===== src/rtl/operand_stack_pkg.sv =====
// Shared definitions for the operand stack controller: opcodes, trap codes,
// operand type tags, controller states and the stored entry layout.
package operand_stack_pkg;

  localparam logic [2:0] OP_NOP     = 3'd0;
  localparam logic [2:0] OP_PUSH    = 3'd1;
  localparam logic [2:0] OP_POP     = 3'd2;
  localparam logic [2:0] OP_POP2    = 3'd3;
  localparam logic [2:0] OP_REPLACE = 3'd4;
  localparam logic [2:0] OP_DROP    = 3'd5;

  localparam logic [2:0] TRAP_NONE      = 3'd0;
  localparam logic [2:0] TRAP_UNDERFLOW = 3'd1;
  localparam logic [2:0] TRAP_OVERFLOW  = 3'd2;
  localparam logic [2:0] TRAP_BAD_OP    = 3'd3;

  localparam logic [1:0] TYPE_I32 = 2'd0;
  localparam logic [1:0] TYPE_I64 = 2'd1;
  localparam logic [1:0] TYPE_F32 = 2'd2;
  localparam logic [1:0] TYPE_F64 = 2'd3;

  typedef enum logic [1:0] {
    ST_IDLE,
    ST_FETCH_NOS,
    ST_REFILL,
    ST_TRAPPED
  } state_t;

  typedef struct packed {
    logic [1:0]  tag;
    logic [63:0] value;
  } entry_t;

endpackage


===== src/rtl/operand_stack_ram.sv =====
// Storage for stack entries below TOS: one write port and one registered
// (synchronous) read port. The controller never reads and writes the same word.
module operand_stack_ram
  import operand_stack_pkg::*;
#(
  parameter int DEPTH = 16,
  parameter int AW    = $clog2(DEPTH)
) (
  input  logic          clk,
  input  logic          we,
  input  logic [AW-1:0] waddr,
  input  entry_t        wdata,
  input  logic          re,
  input  logic [AW-1:0] raddr,
  output entry_t        rdata
);

  entry_t mem [DEPTH-1];

  always_ff @(posedge clk) begin
    if (we) mem[waddr] <= wdata;
    if (re) rdata <= mem[raddr];
  end

endmodule


===== src/rtl/operand_stack_ctrl.sv =====
// Operand stack sequencer: TOS held in registers, deeper entries in
// operand_stack_ram; pops return operands on a one-cycle pop_valid pulse.
module operand_stack_ctrl
  import operand_stack_pkg::*;
#(
  parameter int DEPTH = 16,
  parameter int CNT_W = $clog2(DEPTH) + 1
) (
  input  logic             clk,
  input  logic             reset,
  input  logic             cmd_valid,
  output logic             cmd_ready,
  input  logic [2:0]       cmd_op,
  input  logic [63:0]      push_value,
  input  logic [1:0]       push_type,
  output logic             pop_valid,
  output logic [63:0]      a_value,
  output logic [1:0]       a_type,
  output logic [63:0]      b_value,
  output logic [1:0]       b_type,
  output logic [63:0]      result,
  output logic [1:0]       result_type,
  output logic             result_empty,
  output logic [CNT_W-1:0] depth,
  output logic [2:0]       trap
);

  localparam int AW = $clog2(DEPTH);

  state_t           state, state_next;
  logic [CNT_W-1:0] count, count_next;
  logic [63:0]      tos, tos_next;
  logic [1:0]       tos_type, tos_type_next;
  logic             pop_valid_q, pop_valid_next;
  logic [63:0]      a_q, a_next, b_q, b_next;
  logic [1:0]       a_type_q, a_type_next, b_type_q, b_type_next;
  logic [2:0]       trap_q, trap_next;

  logic             ram_we, ram_re;
  logic [AW-1:0]    ram_waddr, ram_raddr;
  entry_t           ram_wdata, ram_rdata;

  operand_stack_ram #(.DEPTH(DEPTH), .AW(AW)) u_ram (
    .clk  (clk),
    .we   (ram_we),
    .waddr(ram_waddr),
    .wdata(ram_wdata),
    .re   (ram_re),
    .raddr(ram_raddr),
    .rdata(ram_rdata)
  );

  always_comb begin
    state_next     = state;
    count_next     = count;
    tos_next       = tos;
    tos_type_next  = tos_type;
    pop_valid_next = 1'b0;
    a_next         = a_q;
    a_type_next    = a_type_q;
    b_next         = b_q;
    b_type_next    = b_type_q;
    trap_next      = trap_q;
    ram_we         = 1'b0;
    ram_waddr      = AW'(count - CNT_W'(1));
    ram_wdata      = '{tag: tos_type, value: tos};
    ram_re         = 1'b0;
    ram_raddr      = AW'(count - CNT_W'(2));

    case (state)
      ST_IDLE: begin
        if (cmd_valid) begin
          case (cmd_op)
            OP_NOP: ;
            OP_PUSH: begin
              if (count == CNT_W'(DEPTH)) begin
                trap_next  = TRAP_OVERFLOW;
                state_next = ST_TRAPPED;
              end else begin
                ram_we        = (count != '0);
                tos_next      = push_value;
                tos_type_next = push_type;
                count_next    = count + CNT_W'(1);
              end
            end
            OP_POP, OP_DROP: begin
              if (count == '0) begin
                trap_next  = TRAP_UNDERFLOW;
                state_next = ST_TRAPPED;
              end else begin
                if (cmd_op == OP_POP) begin
                  pop_valid_next = 1'b1;
                  b_next         = tos;
                  b_type_next    = tos_type;
                end
                count_next = count - CNT_W'(1);
                // The new TOS comes from RAM one cycle later unless the stack empties.
                if (count > CNT_W'(1)) begin
                  ram_re     = 1'b1;
                  state_next = ST_REFILL;
                end else begin
                  tos_next      = '0;
                  tos_type_next = TYPE_I32;
                end
              end
            end
            OP_POP2: begin
              if (count < CNT_W'(2)) begin
                trap_next  = TRAP_UNDERFLOW;
                state_next = ST_TRAPPED;
              end else begin
                ram_re     = 1'b1;
                state_next = ST_FETCH_NOS;
              end
            end
            OP_REPLACE: begin
              if (count == '0) begin
                trap_next  = TRAP_UNDERFLOW;
                state_next = ST_TRAPPED;
              end else begin
                pop_valid_next = 1'b1;
                b_next         = tos;
                b_type_next    = tos_type;
                tos_next       = push_value;
                tos_type_next  = push_type;
              end
            end
            default: begin
              trap_next  = TRAP_BAD_OP;
              state_next = ST_TRAPPED;
            end
          endcase
        end
      end
      ST_FETCH_NOS: begin
        pop_valid_next = 1'b1;
        a_next         = ram_rdata.value;
        a_type_next    = ram_rdata.tag;
        b_next         = tos;
        b_type_next    = tos_type;
        count_next     = count - CNT_W'(2);
        if (count > CNT_W'(2)) begin
          ram_re     = 1'b1;
          ram_raddr  = AW'(count - CNT_W'(3));
          state_next = ST_REFILL;
        end else begin
          tos_next      = '0;
          tos_type_next = TYPE_I32;
          state_next    = ST_IDLE;
        end
      end
      ST_REFILL: begin
        tos_next      = ram_rdata.value;
        tos_type_next = ram_rdata.tag;
        state_next    = ST_IDLE;
      end
      ST_TRAPPED: ;
      default: state_next = ST_IDLE;
    endcase
  end

  always_ff @(posedge clk or posedge reset) begin
    if (reset) begin
      state       <= ST_IDLE;
      count       <= '0;
      tos         <= '0;
      tos_type    <= TYPE_I32;
      pop_valid_q <= 1'b0;
      a_q         <= '0;
      a_type_q    <= TYPE_I32;
      b_q         <= '0;
      b_type_q    <= TYPE_I32;
      trap_q      <= TRAP_NONE;
    end else begin
      state       <= state_next;
      count       <= count_next;
      tos         <= tos_next;
      tos_type    <= tos_type_next;
      pop_valid_q <= pop_valid_next;
      a_q         <= a_next;
      a_type_q    <= a_type_next;
      b_q         <= b_next;
      b_type_q    <= b_type_next;
      trap_q      <= trap_next;
    end
  end

  assign cmd_ready    = (state == ST_IDLE);
  assign pop_valid    = pop_valid_q;
  assign a_value      = a_q;
  assign a_type       = a_type_q;
  assign b_value      = b_q;
  assign b_type       = b_type_q;
  assign result       = tos;
  assign result_type  = tos_type;
  assign result_empty = (count == '0);
  assign depth        = count;
  assign trap         = trap_q;

endmodule

===== config.mk =====
export PLATFORM = ihp-sg13g2
export DESIGN_NAME = operand_stack_ctrl
export DESIGN_NICKNAME = d
export VERILOG_FILES = /design/src/rtl/operand_stack_pkg.sv /design/src/rtl/operand_stack_ram.sv /design/src/rtl/operand_stack_ctrl.sv
export SDC_FILE = /design/constraint.sdc
export NUM_CORES = 2
export LEC_CHECK = 0
export ABC_AREA = 1
export BUFFER_PORTS_ARGS = -buffer_cell sg13g2_buf_2
export CORE_MARGIN = 20
export CORE_UTILIZATION = 40
export CTS_CLUSTER_DIAMETER = 100
export DETAILED_ROUTE_END_ITERATION = 7
export PLACE_DENSITY = 0.65
export SYNTH_ARGS = -nofsm -noshare
export SYNTH_HDL_FRONTEND = slang
export SYNTH_HIERARCHICAL = 1
export SYNTH_SLANG_ARGS = --single-unit

===== constraint.sdc =====
create_clock -name clk -period 12.7 [get_ports clk]
set_input_delay 2.54 -clock clk [delete_from_list [all_inputs] [get_ports clk]]
set_output_delay 2.54 -clock clk [all_outputs]
set_load 0.01 [all_outputs]

===== ihp-sg13g2_excerpts/config.mk =====
# From ihp-sg13g2/config.mk (excerpt)
# A value set with ?= is a default, which the design's own settings replace.
export DONT_USE_CELLS += \
sg13g2_lgcp_1 \
sg13g2_sighold \
sg13g2_slgcp_1 \
sg13g2_dfrbp_2
export CORE_MARGIN ?= 17.5
export PLACE_DENSITY ?= 0.65
export MIN_ROUTING_LAYER    ?= Metal2
export MAX_ROUTING_LAYER    ?= Metal5

===== ihp-sg13g2_excerpts/tech.lef =====
# From ihp-sg13g2/lef/sg13g2_tech.lef (excerpt)
LAYER Metal1
  TYPE ROUTING ;
  DIRECTION HORIZONTAL ;
  PITCH 0.42 ;
  WIDTH 0.16 ;
END Metal1
LAYER Metal2
  TYPE ROUTING ;
  DIRECTION VERTICAL ;
  PITCH 0.48 ;
  WIDTH 0.20 ;
END Metal2
LAYER Metal3
  TYPE ROUTING ;
  DIRECTION HORIZONTAL ;
  PITCH 0.42 ;
  WIDTH 0.20 ;
END Metal3
LAYER Metal4
  TYPE ROUTING ;
  DIRECTION VERTICAL ;
  PITCH 0.48 ;
  WIDTH 0.20 ;
END Metal4
LAYER Metal5
  TYPE ROUTING ;
  DIRECTION HORIZONTAL ;
  PITCH 0.42 ;
  WIDTH 0.20 ;
END Metal5
# From ihp-sg13g2/lef/sg13g2_stdcell.lef (excerpt)
SITE CoreSite
  CLASS CORE ;
  SIZE 0.48 BY 3.78 ;
END CoreSite

===== ihp-sg13g2_excerpts/setRC.tcl =====
# From ihp-sg13g2/setRC.tcl (excerpt)
# kohm/um and pF/um, for estimates until the routed wires are extracted.
set_layer_rc -layer Metal2 -resistance 2.53519E-03 -capacitance 1.69121E-04
set_layer_rc -layer Metal3 -resistance 1.54329E-03 -capacitance 1.82832E-04
set_layer_rc -layer Metal4 -resistance 6.31424E-04 -capacitance 1.66454E-04
set_layer_rc -layer Metal5 -resistance 6.84051E-04 -capacitance 8.57431E-05
set_wire_rc -signal -resistance 2.07259E-03 -capacitance 1.73072E-04
set_wire_rc -clock -resistance 2.48603E-03 -capacitance 1.44812E-04

===== ihp-sg13g2_excerpts/cells.lib =====
/* Excerpt of the cell library that the flow read, with its values unchanged. Cells: for some kinds
   of gate, the type with the most instances after synthesis. It also covers part of the worst setup
   path after layout. Some of that path's arcs have their delay table, with only the index points
   near the path's slews and loads. Where several tables fit an arc's edges, the slowest sets its
   delay; tables that set no delay on this path are left out. The other tables are samples, cut to
   their first index points. Other cells, attributes and tables are omitted. */
/* ihp-sg13g2/lib/sg13g2_stdcell_typ_1p20V_25C.lib */
library (sg13g2_stdcell_typ_1p20V_25C) {
  delay_model : table_lookup;
  capacitive_load_unit (1,pf);
  leakage_power_unit : "1pW";
  time_unit : "1ns";
  voltage_unit : "1V";
  nom_temperature : 25;
  nom_voltage : 1.2;
  operating_conditions (sg13g2_stdcell_typ_1p20V_25C) {
    process : 1;
    temperature : 25;
    voltage : 1.2;
  }
  lu_table_template (TIMING_DELAY_7x7ds1) {
    variable_1 : input_net_transition;
    variable_2 : total_output_net_capacitance;
  }
  power_lut_template (passive_POWER_7x1ds1) {
    variable_1 : input_transition_time;
  }
  cell (sg13g2_a21oi_1) {
    area : 9.072;
    cell_leakage_power : 114.477;
    pin (Y) {
      direction : "output";
      function : "!((A1*A2)+B1)";
      max_capacitance : 0.3;
    }
    pin (A1) {
      direction : "input";
      capacitance : 0.00301392;
    }
    pin (A2) {
      direction : "input";
      capacitance : 0.00304949;
    }
    pin (B1) {
      direction : "input";
      capacitance : 0.00287829;
    }
  }
  cell (sg13g2_buf_1) {
    area : 7.2576;
    pin (X) {
      direction : "output";
      function : "A";
      max_capacitance : 0.3;
      timing () {
        related_pin : "A";
        timing_sense : positive_unate;
        timing_type : combinational;
        cell_rise (TIMING_DELAY_7x7ds1) {
          index_1 ("0.0186, 0.0966, 0.174, 0.3294");
          index_2 ("0.001, 0.0234, 0.039, 0.0648, 0.108");
          values ( \
            "0.0497009, 0.115315, 0.158891, 0.230819, 0.350969", \
            "0.0829743, 0.149228, 0.192875, 0.26469, 0.385024", \
            "0.103788, 0.170779, 0.214343, 0.286279, 0.406452", \
            "0.132908, 0.202704, 0.246186, 0.317797, 0.437829" \
          );
        }
      }
    }
    pin (A) {
      direction : "input";
      capacitance : 0.00226339;
    }
  }
  cell (sg13g2_dfrbpq_1) {
    area : 48.9888;
    cell_leakage_power : 510.516;
    pin (Q) {
      direction : "output";
      function : "IQ";
      max_capacitance : 0.3;
    }
    pin (CLK) {
      direction : "input";
      capacitance : 0.00276968;
      internal_power () {
        rise_power (passive_POWER_7x1ds1) {
          index_1 ("0.0186, 0.0966");
          values ( \
            "0.0110468, 0.0106605" \
          );
        }
      }
    }
    pin (D) {
      direction : "input";
      capacitance : 0.00141962;
    }
    pin (RESET_B) {
      direction : "input";
      capacitance : 0.00508666;
    }
    ff (IQ,IQN) {
      clear : "RESET_B'";
      clocked_on : "CLK";
      next_state : "D";
    }
  }
  cell (sg13g2_inv_1) {
    area : 5.4432;
    cell_leakage_power : 63.0032;
    pin (Y) {
      direction : "output";
      function : "!(A)";
      max_capacitance : 0.3;
    }
    pin (A) {
      direction : "input";
      capacitance : 0.00286745;
    }
  }
  cell (sg13g2_nand2_1) {
    area : 7.2576;
    cell_leakage_power : 81.2456;
    pin (Y) {
      direction : "output";
      function : "!(A*B)";
      max_capacitance : 0.3;
    }
    pin (A) {
      direction : "input";
      capacitance : 0.00288593;
    }
    pin (B) {
      direction : "input";
      capacitance : 0.00297812;
    }
  }
  cell (sg13g2_nand3_1) {
    area : 9.072;
    pin (Y) {
      direction : "output";
      function : "!(A*B*C)";
      max_capacitance : 0.3;
      timing () {
        related_pin : "B";
        timing_sense : negative_unate;
        timing_type : combinational;
        cell_fall (TIMING_DELAY_7x7ds1) {
          index_1 ("0.0186, 0.0966, 0.174");
          index_2 ("0.001, 0.0234, 0.039");
          values ( \
            "0.0533148, 0.188643, 0.281644", \
            "0.0793009, 0.223065, 0.316535", \
            "0.0964369, 0.254611, 0.349713" \
          );
        }
      }
    }
    pin (A) {
      direction : "input";
      capacitance : 0.00287977;
    }
    pin (B) {
      direction : "input";
      capacitance : 0.00300949;
    }
    pin (C) {
      direction : "input";
      capacitance : 0.00297917;
    }
  }
  cell (sg13g2_nor2_1) {
    area : 7.2576;
    pin (Y) {
      direction : "output";
      function : "!(A+B)";
      max_capacitance : 0.3;
      timing () {
        related_pin : "B";
        timing_sense : negative_unate;
        timing_type : combinational;
        cell_rise (TIMING_DELAY_7x7ds1) {
          index_1 ("0.0966, 0.174");
          index_2 ("0.001, 0.0234");
          values ( \
            "0.0583183, 0.203188", \
            "0.0706742, 0.236449" \
          );
        }
      }
    }
    pin (A) {
      direction : "input";
      capacitance : 0.00304068;
    }
    pin (B) {
      direction : "input";
      capacitance : 0.00291906;
    }
  }
  cell (sg13g2_o21ai_1) {
    area : 9.072;
    cell_leakage_power : 126.64;
    pin (Y) {
      direction : "output";
      function : "!((A1+A2)*B1)";
      max_capacitance : 0.3;
      timing () {
        related_pin : "B1";
        timing_sense : negative_unate;
        timing_type : combinational;
        when : "(!A1 * A2)";
        cell_rise (TIMING_DELAY_7x7ds1) {
          index_1 ("0.0186, 0.0966, 0.174");
          index_2 ("0.001, 0.0234, 0.039");
          values ( \
            "0.0262113, 0.103863, 0.156151", \
            "0.049992, 0.147256, 0.200681", \
            "0.0625123, 0.18345, 0.241251" \
          );
        }
      }
    }
    pin (A1) {
      direction : "input";
      capacitance : 0.00337155;
    }
    pin (A2) {
      direction : "input";
      capacitance : 0.0033406;
    }
    pin (B1) {
      direction : "input";
      capacitance : 0.00320963;
    }
  }
}

# Word-level counts from Yosys, hierarchy flattened
# Memories as Yosys holds them, arrays and structs flattened. A register that Yosys moved wholly into a read port is not among the register bits.
# Index checks and enable logic that the tools add are counted.
[totals]
ff_bits = 209
latchBits = 0
mem_bits_rw = 990
mem_bits_ro = 0
in_bits = 72
output_inout_bits = 209
elab_cells = 124
n_memories = 1
[mem_list]
columns = ["memory", "depth", "word_bits", "rd", "rd_ports_with_merged_regs", "wr", "line_no", "source"]
rows = [
  ["u_ram.mem", 15, 66, 1, 1, 1, "operand_stack_ram.sv:18", "entry_t mem [DEPTH-1];"],
]
[classes]
n_addsub = 4
n_mul = 0
div = 0
n_lt_le_gt_ge = 3
n_eq_ne = 25
shifts = 0
n_mux = 67
bitwise = 1
n_reduce_logical = 13
[op_table]
columns = ["op", "count"]
rows = [
  ["64-bit two-way mux", 10],
  ["64-bit one-hot mux with 3 select lines", 2],
  ["64-bit one-hot mux with 2 select lines", 2],
  ["2-bit two-way mux", 17],
  ["3-bit inequality test, second input constant", 7],
  ["5-bit one-hot mux with 2 select lines", 2],
  ["2-bit one-hot mux with 3 select lines", 3],
  ["6-bit AND reduction", 3],
  ["1-bit two-way mux", 15],
  ["5-bit two-way mux", 3],
  ["3-bit one-hot mux with 4 select lines", 1],
  ["2-bit inequality test, second input constant", 5],
  ["2-bit one-hot mux with 5 select lines", 1],
  ["3-bit two-way mux", 3],
  ["4-bit two-way mux", 2],
  ["1-bit one-hot mux with 2 select lines", 4],
  ["2-bit one-hot mux with 2 select lines", 2],
  ["8-bit AND reduction", 1],
  ["3-bit by 2-bit equality test with 1-bit output, second input constant", 2],
  ["3-bit equality test, second input constant", 2],
  ["3-bit by 1-bit inequality test with 1-bit output, second input constant", 2],
  ["5-bit by 1-bit adder with 5-bit output, second input constant", 1],
  ["5-bit equality test, second input constant", 1],
  ["5-bit by 1-bit greater-than comparator with 1-bit output, second input constant", 1],
  ["other kinds (21)", 21],
]

# Longest topological paths before layout
[depth]
word_depth = 7
ltp_mapped = 19

# Cells and area by module
# Netlist, hierarchy kept.
[modules_own_cells]
columns = ["mod", "n_inst", "cells_each", "area_each_um2", "seq_area_each_um2"]
rows = [
  ["operand_stack_ram", 1, 6071, 97273.6, 51732.2],
  ["operand_stack_ctrl", 1, 956, 17361.3, 10189.7],
]

# Worst setup path after synthesis
# No wires, ideal clock.
[synth_timing]
path_kind = "input port to flip-flop"
start = "input port cmd_op[0]"
end = "register u_ram/rdata[52] (netlist name)"
t_arrival_ns = 3.593
required_time_ns = 12.583
path_slack_ns = 8.990
stages = 13
path_cell_list = "buf_2 inv_1 nand3_1 nand2_1 buf_4 nand2_1 nor2b_1 o21ai_1 buf_2 buf_2 buf_2 nand3_1 nand2_1"
[synth_via]
elab_chain_len = 5
[synth_rtl]
columns = ["item", "line_no", "source"]
rows = [
  ["start: declaration", "operand_stack_ctrl.sv:13", "input logic [2:0] cmd_op,"],
  ["3-bit by 2-bit equality test with 1-bit output or 3-bit equality test (tied branches)", "operand_stack_ctrl.sv:73", "case (cmd_op)"],
  ["2-bit OR reduction", "operand_stack_ctrl.sv:73", ""],
  ["1-bit one-hot mux with 2 select lines *", "operand_stack_ctrl.sv:73", ""],
  ["1-bit two-way mux *", "operand_stack_ctrl.sv:72", "if (cmd_valid) begin"],
  ["1-bit one-hot mux with 2 select lines *", "operand_stack_ctrl.sv:70", "case (state)"],
  ["net ram_re", "operand_stack_ctrl.sv:39", "logic ram_we, ram_re;"],
]
# Mark *: on every way through the listed nets, which the timed path passes. The rest lies on a longest branch.
# A chain may end at the register's enable or synchronous reset.

# Worst setup path in the final report
[layout_timing]
start = "input port cmd_op[2]"
end = "memory u_ram/mem[14][51] in the netlist's numbering"
[layout_via]
elab_chain_len = 6
[layout_rtl]
columns = ["item", "line_no", "source"]
rows = [
  ["3-bit by 1-bit equality test with 1-bit output", "operand_stack_ctrl.sv:73", ""],
  ["1-bit two-way mux", "operand_stack_ctrl.sv:73", ""],
  ["1-bit two-way mux", "operand_stack_ctrl.sv:72", ""],
  ["1-bit two-way mux", "operand_stack_ctrl.sv:70", ""],
  ["net ram_we", "operand_stack_ctrl.sv:39", ""],
  ["1-bit two-way mux", "operand_stack_ram.sv:21", "if (we) mem[waddr] <= wdata;"],
  ["1-bit two-way mux (not written as such)", "operand_stack_ram.sv:21", ""],
  ["end: declaration", "operand_stack_ram.sv:18", ""],
]
# The timed path passes the listed nets, and every way through them passes these cells.

# Cells and area after synthesis, for the excerpt's cell types
[synth_cells_by_type]
columns = ["cell", "count", "total_area_um2"]
rows = [
  ["nand2_1", 2060, 14950.7],
  ["dfrbpq_1", 1264, 61921.8],
  ["o21ai_1", 1021, 9262.5],
  ["nand3_1", 535, 4853.5],
  ["inv_1", 391, 2128.3],
  ["a21oi_1", 327, 2966.5],
  ["nor2_1", 307, 2228.1],
  ["buf_1", 110, 798.3],
  ["other types (22)", 1012, 15525.1],
  ["total", 7027, 114634.9],
]

# Slew, load and delay along the final worst setup path
# With extracted wires. A load is pins plus wire; the timer also models wire resistance, so a delay can differ from the table's value at that load.
[layout_launch]
path_kind = "input port to flip-flop"
input_arrival_ns = 2.5400
[layout_arcs]
columns = ["cell", "arc", "edges", "input_wire_delay_ns", "input_slew_ns", "output_load_pF", "cell_delay_ns", "out_arrival_ns"]
rows = [
  ["buf_2", "A to X", "fall to fall", 0.0000, 0.0001, 0.0181, 0.0752, 2.6153],
  ["nor2_1", "A to Y", "fall to rise", 0.0003, 0.0391, 0.0083, 0.0915, 2.7070],
  ["nand2_1", "A to Y", "rise to fall", 0.0000, 0.0860, 0.0150, 0.1186, 2.8257],
  ["nor2_1", "B to Y", "fall to rise", 0.0001, 0.1033, 0.0100, 0.1180, 2.9439],
  ["and3_1", "A to X", "rise to rise", 0.0001, 0.1081, 0.0300, 0.2197, 3.1636],
  ["nand3_1", "B to Y", "rise to fall", 0.0010, 0.1329, 0.0219, 0.2280, 3.3926],
  ["nor2_2", "B to Y", "fall to rise", 0.0001, 0.2059, 0.0355, 0.2114, 3.6041],
  ["buf_1", "A to X", "rise to rise", 0.0007, 0.1841, 0.0377, 0.2116, 3.8164],
  ["buf_1", "A to X", "rise to rise", 0.0023, 0.1596, 0.0533, 0.2485, 4.0672],
  ["buf_1", "A to X", "rise to rise", 0.0034, 0.2220, 0.0206, 0.1721, 4.2427],
  ["buf_1", "A to X", "rise to rise", 0.0002, 0.0936, 0.0334, 0.1756, 4.4186],
  ["buf_1", "A to X", "rise to rise", 0.0007, 0.1419, 0.0294, 0.1784, 4.5976],
  ["buf_1", "A to X", "rise to rise", 0.0004, 0.1260, 0.0326, 0.1830, 4.7810],
  ["nand2_1", "A to Y", "rise to fall", 0.0003, 0.1387, 0.0038, 0.0755, 4.8567],
  ["o21ai_1", "B1 to Y", "fall to rise", 0.0000, 0.0556, 0.0044, 0.0507, 4.9075],
]
[layout_path_end]
t_arrival_ns = 4.9075
required_time_ns = 12.9969
path_slack_ns = 8.0894

==> impl_metrics.tcl <==
set metrics [dict create \
    hold_class "reg -> reg" \
    synth_warnings 4 \
    report.final.slew_viol_count 0 \
    fp.dieArea_um2 331000 \
    cp.required_ns 13.00 \
    worst_clock_skew_ns 0.0147 \
    ys_ff_latch 1264 \
    n_fill_cell 16700 \
    timing.hold.ws_ns 0.284 \
    r2r_startpoint "state[1]" \
    core_region_area_um2 283000 \
    endpoint_class_of_the_critical_path "register" \
    postRouteWirelength_um 245000 \
    place_ws_ns 7.70 \
    max-slew-margin-rel 0.736 \
    cts_tree "built" \
    floorplan.initialDensity 0.405 \
    antenna_found_initial 0 \
    wire_length_the_detailed_router_placed_on_metal2_um 117000 \
    grt_pass1_wl_um 369000 \
    worst-slew-pin-transition_ns 0.662 \
    dr_total_vias 50000 \
    wl_metal3_um 122000 \
    drt_iter0_markers 2322 \
    synthesis.area_um2 115000 \
    drt_pre_antenna_iters 5 \
    timing.critical_path.arrival_ns 4.91 \
    clock_tree.buffer_depth 4 \
    first_global_vias 51100 \
    cts_resized 0 \
    violations "fanout limit" \
    grt_setup_unrepaired "false" \
    h-tree-depth 5 \
    dp_hpwl_um 189000 \
    path_clk_slew_ns 0.02 \
    number_of_top_level_pins 281 \
    cts_root_buffer "sg13g2_buf_16" \
    drc_errors 0 \
    leakage_nw 10200 \
    post_synth_inst_count 7027 \
    synth_simple_gate_area_share 0.225 \
    core.rowCount 140 \
    final_nets 8868 \
    drive_above_1_share 0.0591 \
    ys_seq_area_frac 0.540 \
    status "finished with violations" \
    drv_fanout 1 \
    total_setup_violations_reported_at_the_end_of_the_flow 0 \
    tritoncts.num_buffers 207 \
    finalHoldViolCount 0 \
    depth_of_the_worst_register_to_register_path 21 \
    launch_point_of_the_worst_path "cmd_op[2]" \
    largest_family_of_logic_cells_by_synthesized_area "simple AND/OR/NAND/NOR gates" \
    power_mw 9.12 \
    wl_metal4_um 5320 \
    post_cts_hold_buffer_count 0 \
    start_kind "input port" \
    critical_path_peak_fanout 8 \
    max_clock_freq_ghz 0.217 \
    post-cts-setup-buffers 0 \
    fin_setup_tns_ns 0 \
    ff2ff_setup_slack_ns 8.88 \
    post_synth_xor_area_fraction 0.000633 \
    drtAntennaViolNets 0 \
    max_cap_viol_count 0 \
    wire_per_inst_um 27.8 \
    synth.avg_cell_area_um2 16.3 \
    critPathCapture "u_ram/mem[14][51]" \
    place.port_buffers 279 \
    gpl.final_weighted_congestion 0.458 \
    timing_worst_setup_path_type "in -> reg" \
    grt_use_total 0.0930 \
    layout-area-overhead-vs-synth_pct 13.2 \
    die_h_um 575 \
    yosysUniqueCellTypes 30 \
    synth-main-ff-cell "sg13g2_dfrbpq_1" \
    worst_skew_pair.late_latency_ns 0.43 \
    die_w_um 575 \
    globalRouteOverflowTotal 0 \
    post-route-period-util 0.363 \
    power_density_over_the_cells_nw_per_um2 70.3 \
    tritoncts_num_sinks 1264 \
    num_antenna_cells 0 \
    grt_max_degree 17 \
    ir_worst_vdd_v 0.00361 \
    synth-compound-area-share 0.113 \
    detail_route.vias_per_cell 5.68 \
    n_tap_cell 0 \
    fin_crit_period_ns 4.61 \
    post-route-util 0.459 \
    postLayoutSetupSlackWorst_ns 8.09 \
    post_synth_mux_area_share 0.0104 \
    critical_path.reg2reg.endpoint "u_ram/rdata[61]" \
]
cells in the mapped netlist, types with 10 or more instances:
cell type | instances | area, um2
sg13g2_nor2_1 | 307 | 2230
sg13g2_a21oi_1 | 327 | 2970
sg13g2_buf_4 | 148 | 2150
sg13g2_buf_1 | 110 | 798
sg13g2_mux2_1 | 66 | 1200
sg13g2_buf_2 | 72 | 653
sg13g2_a22oi_1 | 66 | 716
sg13g2_inv_1 | 391 | 2130
sg13g2_nand2b_1 | 279 | 2530
sg13g2_nand2_2 | 10 | 109
sg13g2_dfrbpq_1 | 1264 | 61900
sg13g2_o21ai_1 | 1021 | 9260
sg13g2_nand3_1 | 535 | 4850
sg13g2_buf_8 | 234 | 5520
sg13g2_nand2_1 | 2060 | 15000
sg13g2_nand3b_1 | 67 | 851
sg13g2_buf_16 | 30 | 1360
layout by cell type (no fill, tap or decap):
cell type        netlist  routed
sg13g2_mux2_1         66      66
sg13g2_nand3b_1       67      67
sg13g2_and3_1          2       2
sg13g2_dfrbpq_1     1264    1264
sg13g2_nor2b_2         2       2
sg13g2_nor2_1        307     307
sg13g2_tiehi           1    1056
sg13g2_nor3_2          3       3
sg13g2_nand3_1       535     535
sg13g2_a22oi_1        66      66
sg13g2_a21oi_2         1       1
sg13g2_nor2_2          9       9
sg13g2_nor2b_1         6       6
sg13g2_buf_1         110     820
sg13g2_buf_2          72     279
sg13g2_inv_2           5       5
sg13g2_nand2_2        10      10
sg13g2_nand2b_1      279     279
sg13g2_inv_1         391     391
sg13g2_nand2_1      2060    2060
sg13g2_a21oi_1       327     327
sg13g2_nor3_1          2       2
sg13g2_buf_16         30     209
sg13g2_inv_4           2       2
sg13g2_o21ai_1      1021    1021
sg13g2_xnor2_1         5       5
sg13g2_tielo           1       1
sg13g2_and2_1          1       1
per-layer routing:
metal | part of all wire | global-route usage
Metal2 | 0.48 | 0.204
Metal3 | 0.50 | 0.169
Metal4 | 0.022 | 0.000459
Metal5 | 0.0021 | 0.000632
cell families (layout without fill, tap and decap cells):
| family | count (synthesis) | after routing |
|---|---|---|
| buf+inv | 992 | 1706 |
| compound gates | 1415 | 1415 |
| flops | 1264 | 1264 |
| simple gates | 3283 | 3283 |
| xor+xnor | 5 | 5 |
| mux | 66 | 66 |
| other cells | 2 | 1057 |
report_power, final:
group / internal, mW / total (mW) / switching (mW)
clock: 2.39 / 3.62 / 1.22
combinational: 0.0450 / 0.159 / 0.113
sequential: 5.34 / 5.34 / 0.00281
total: 7.78 / 9.12 / 1.33
worst max-delay path: stages:
cell and delay, ns:
sg13g2_buf_2 0.08, sg13g2_nor2_1 0.09, sg13g2_nand2_1 0.12, sg13g2_nor2_1 0.12, sg13g2_and3_1 0.22, sg13g2_nand3_1 0.23
sg13g2_nor2_2 0.21, sg13g2_buf_1 0.21, sg13g2_buf_1 0.25, sg13g2_buf_1 0.17, sg13g2_buf_1 0.18, sg13g2_buf_1 0.18
sg13g2_buf_1 0.18, sg13g2_nand2_1 0.08, sg13g2_o21ai_1 0.05
how the worst min path moves through the flow:
stage / startpoint / to / cells past startpoint
after global routing: u_ram/mem[9][3] / u_ram/mem[9][3] / 2
after detailed placement: u_ram/mem[4][45] / u_ram/mem[4][45] / 2
after global placement: u_ram/mem[13][25] / u_ram/mem[13][25] / 2
after CTS: u_ram/mem[4][45] / u_ram/mem[4][45] / 2
final: u_ram/mem[1][31] / u_ram/mem[1][31] / 2
after floorplan: u_ram/mem[0][51] / u_ram/mem[0][51] / 2
layout make-up:
type                            count  area [um2]  area share
Sequential cell                  1264       61900       0.477
Timing Repair Buffer             1099        8480      0.0654
Inverter                          398        2190      0.0168
Multi-Input combinational cell   4769       40000       0.308
Clock buffer                      209        9480      0.0731
Tie cell                         1057        7670      0.0591
flip-flops by register name (all words and copies together), names as in the netlist:
| register | flops |
|---|---|
| state | 2 |
| u_ram/mem | 990 |
| result | 64 |
| b_value | 64 |
| a_value | 64 |
| pop_valid | 1 |
| b_type | 2 |
| a_type | 2 |
| depth | 5 |
| result_type | 2 |
| trap | 2 |
| u_ram/rdata | 66 |
stage by stage:
step                      cells  cell area [um2]
after global routing       8796           130000
after floorplan            8082           122000
after CTS                  8796           130000
final                      8796           130000
after detailed placement   8587           120000
after global placement     8587           120000
No activity file was read; power rests on OpenSTA's default activity.
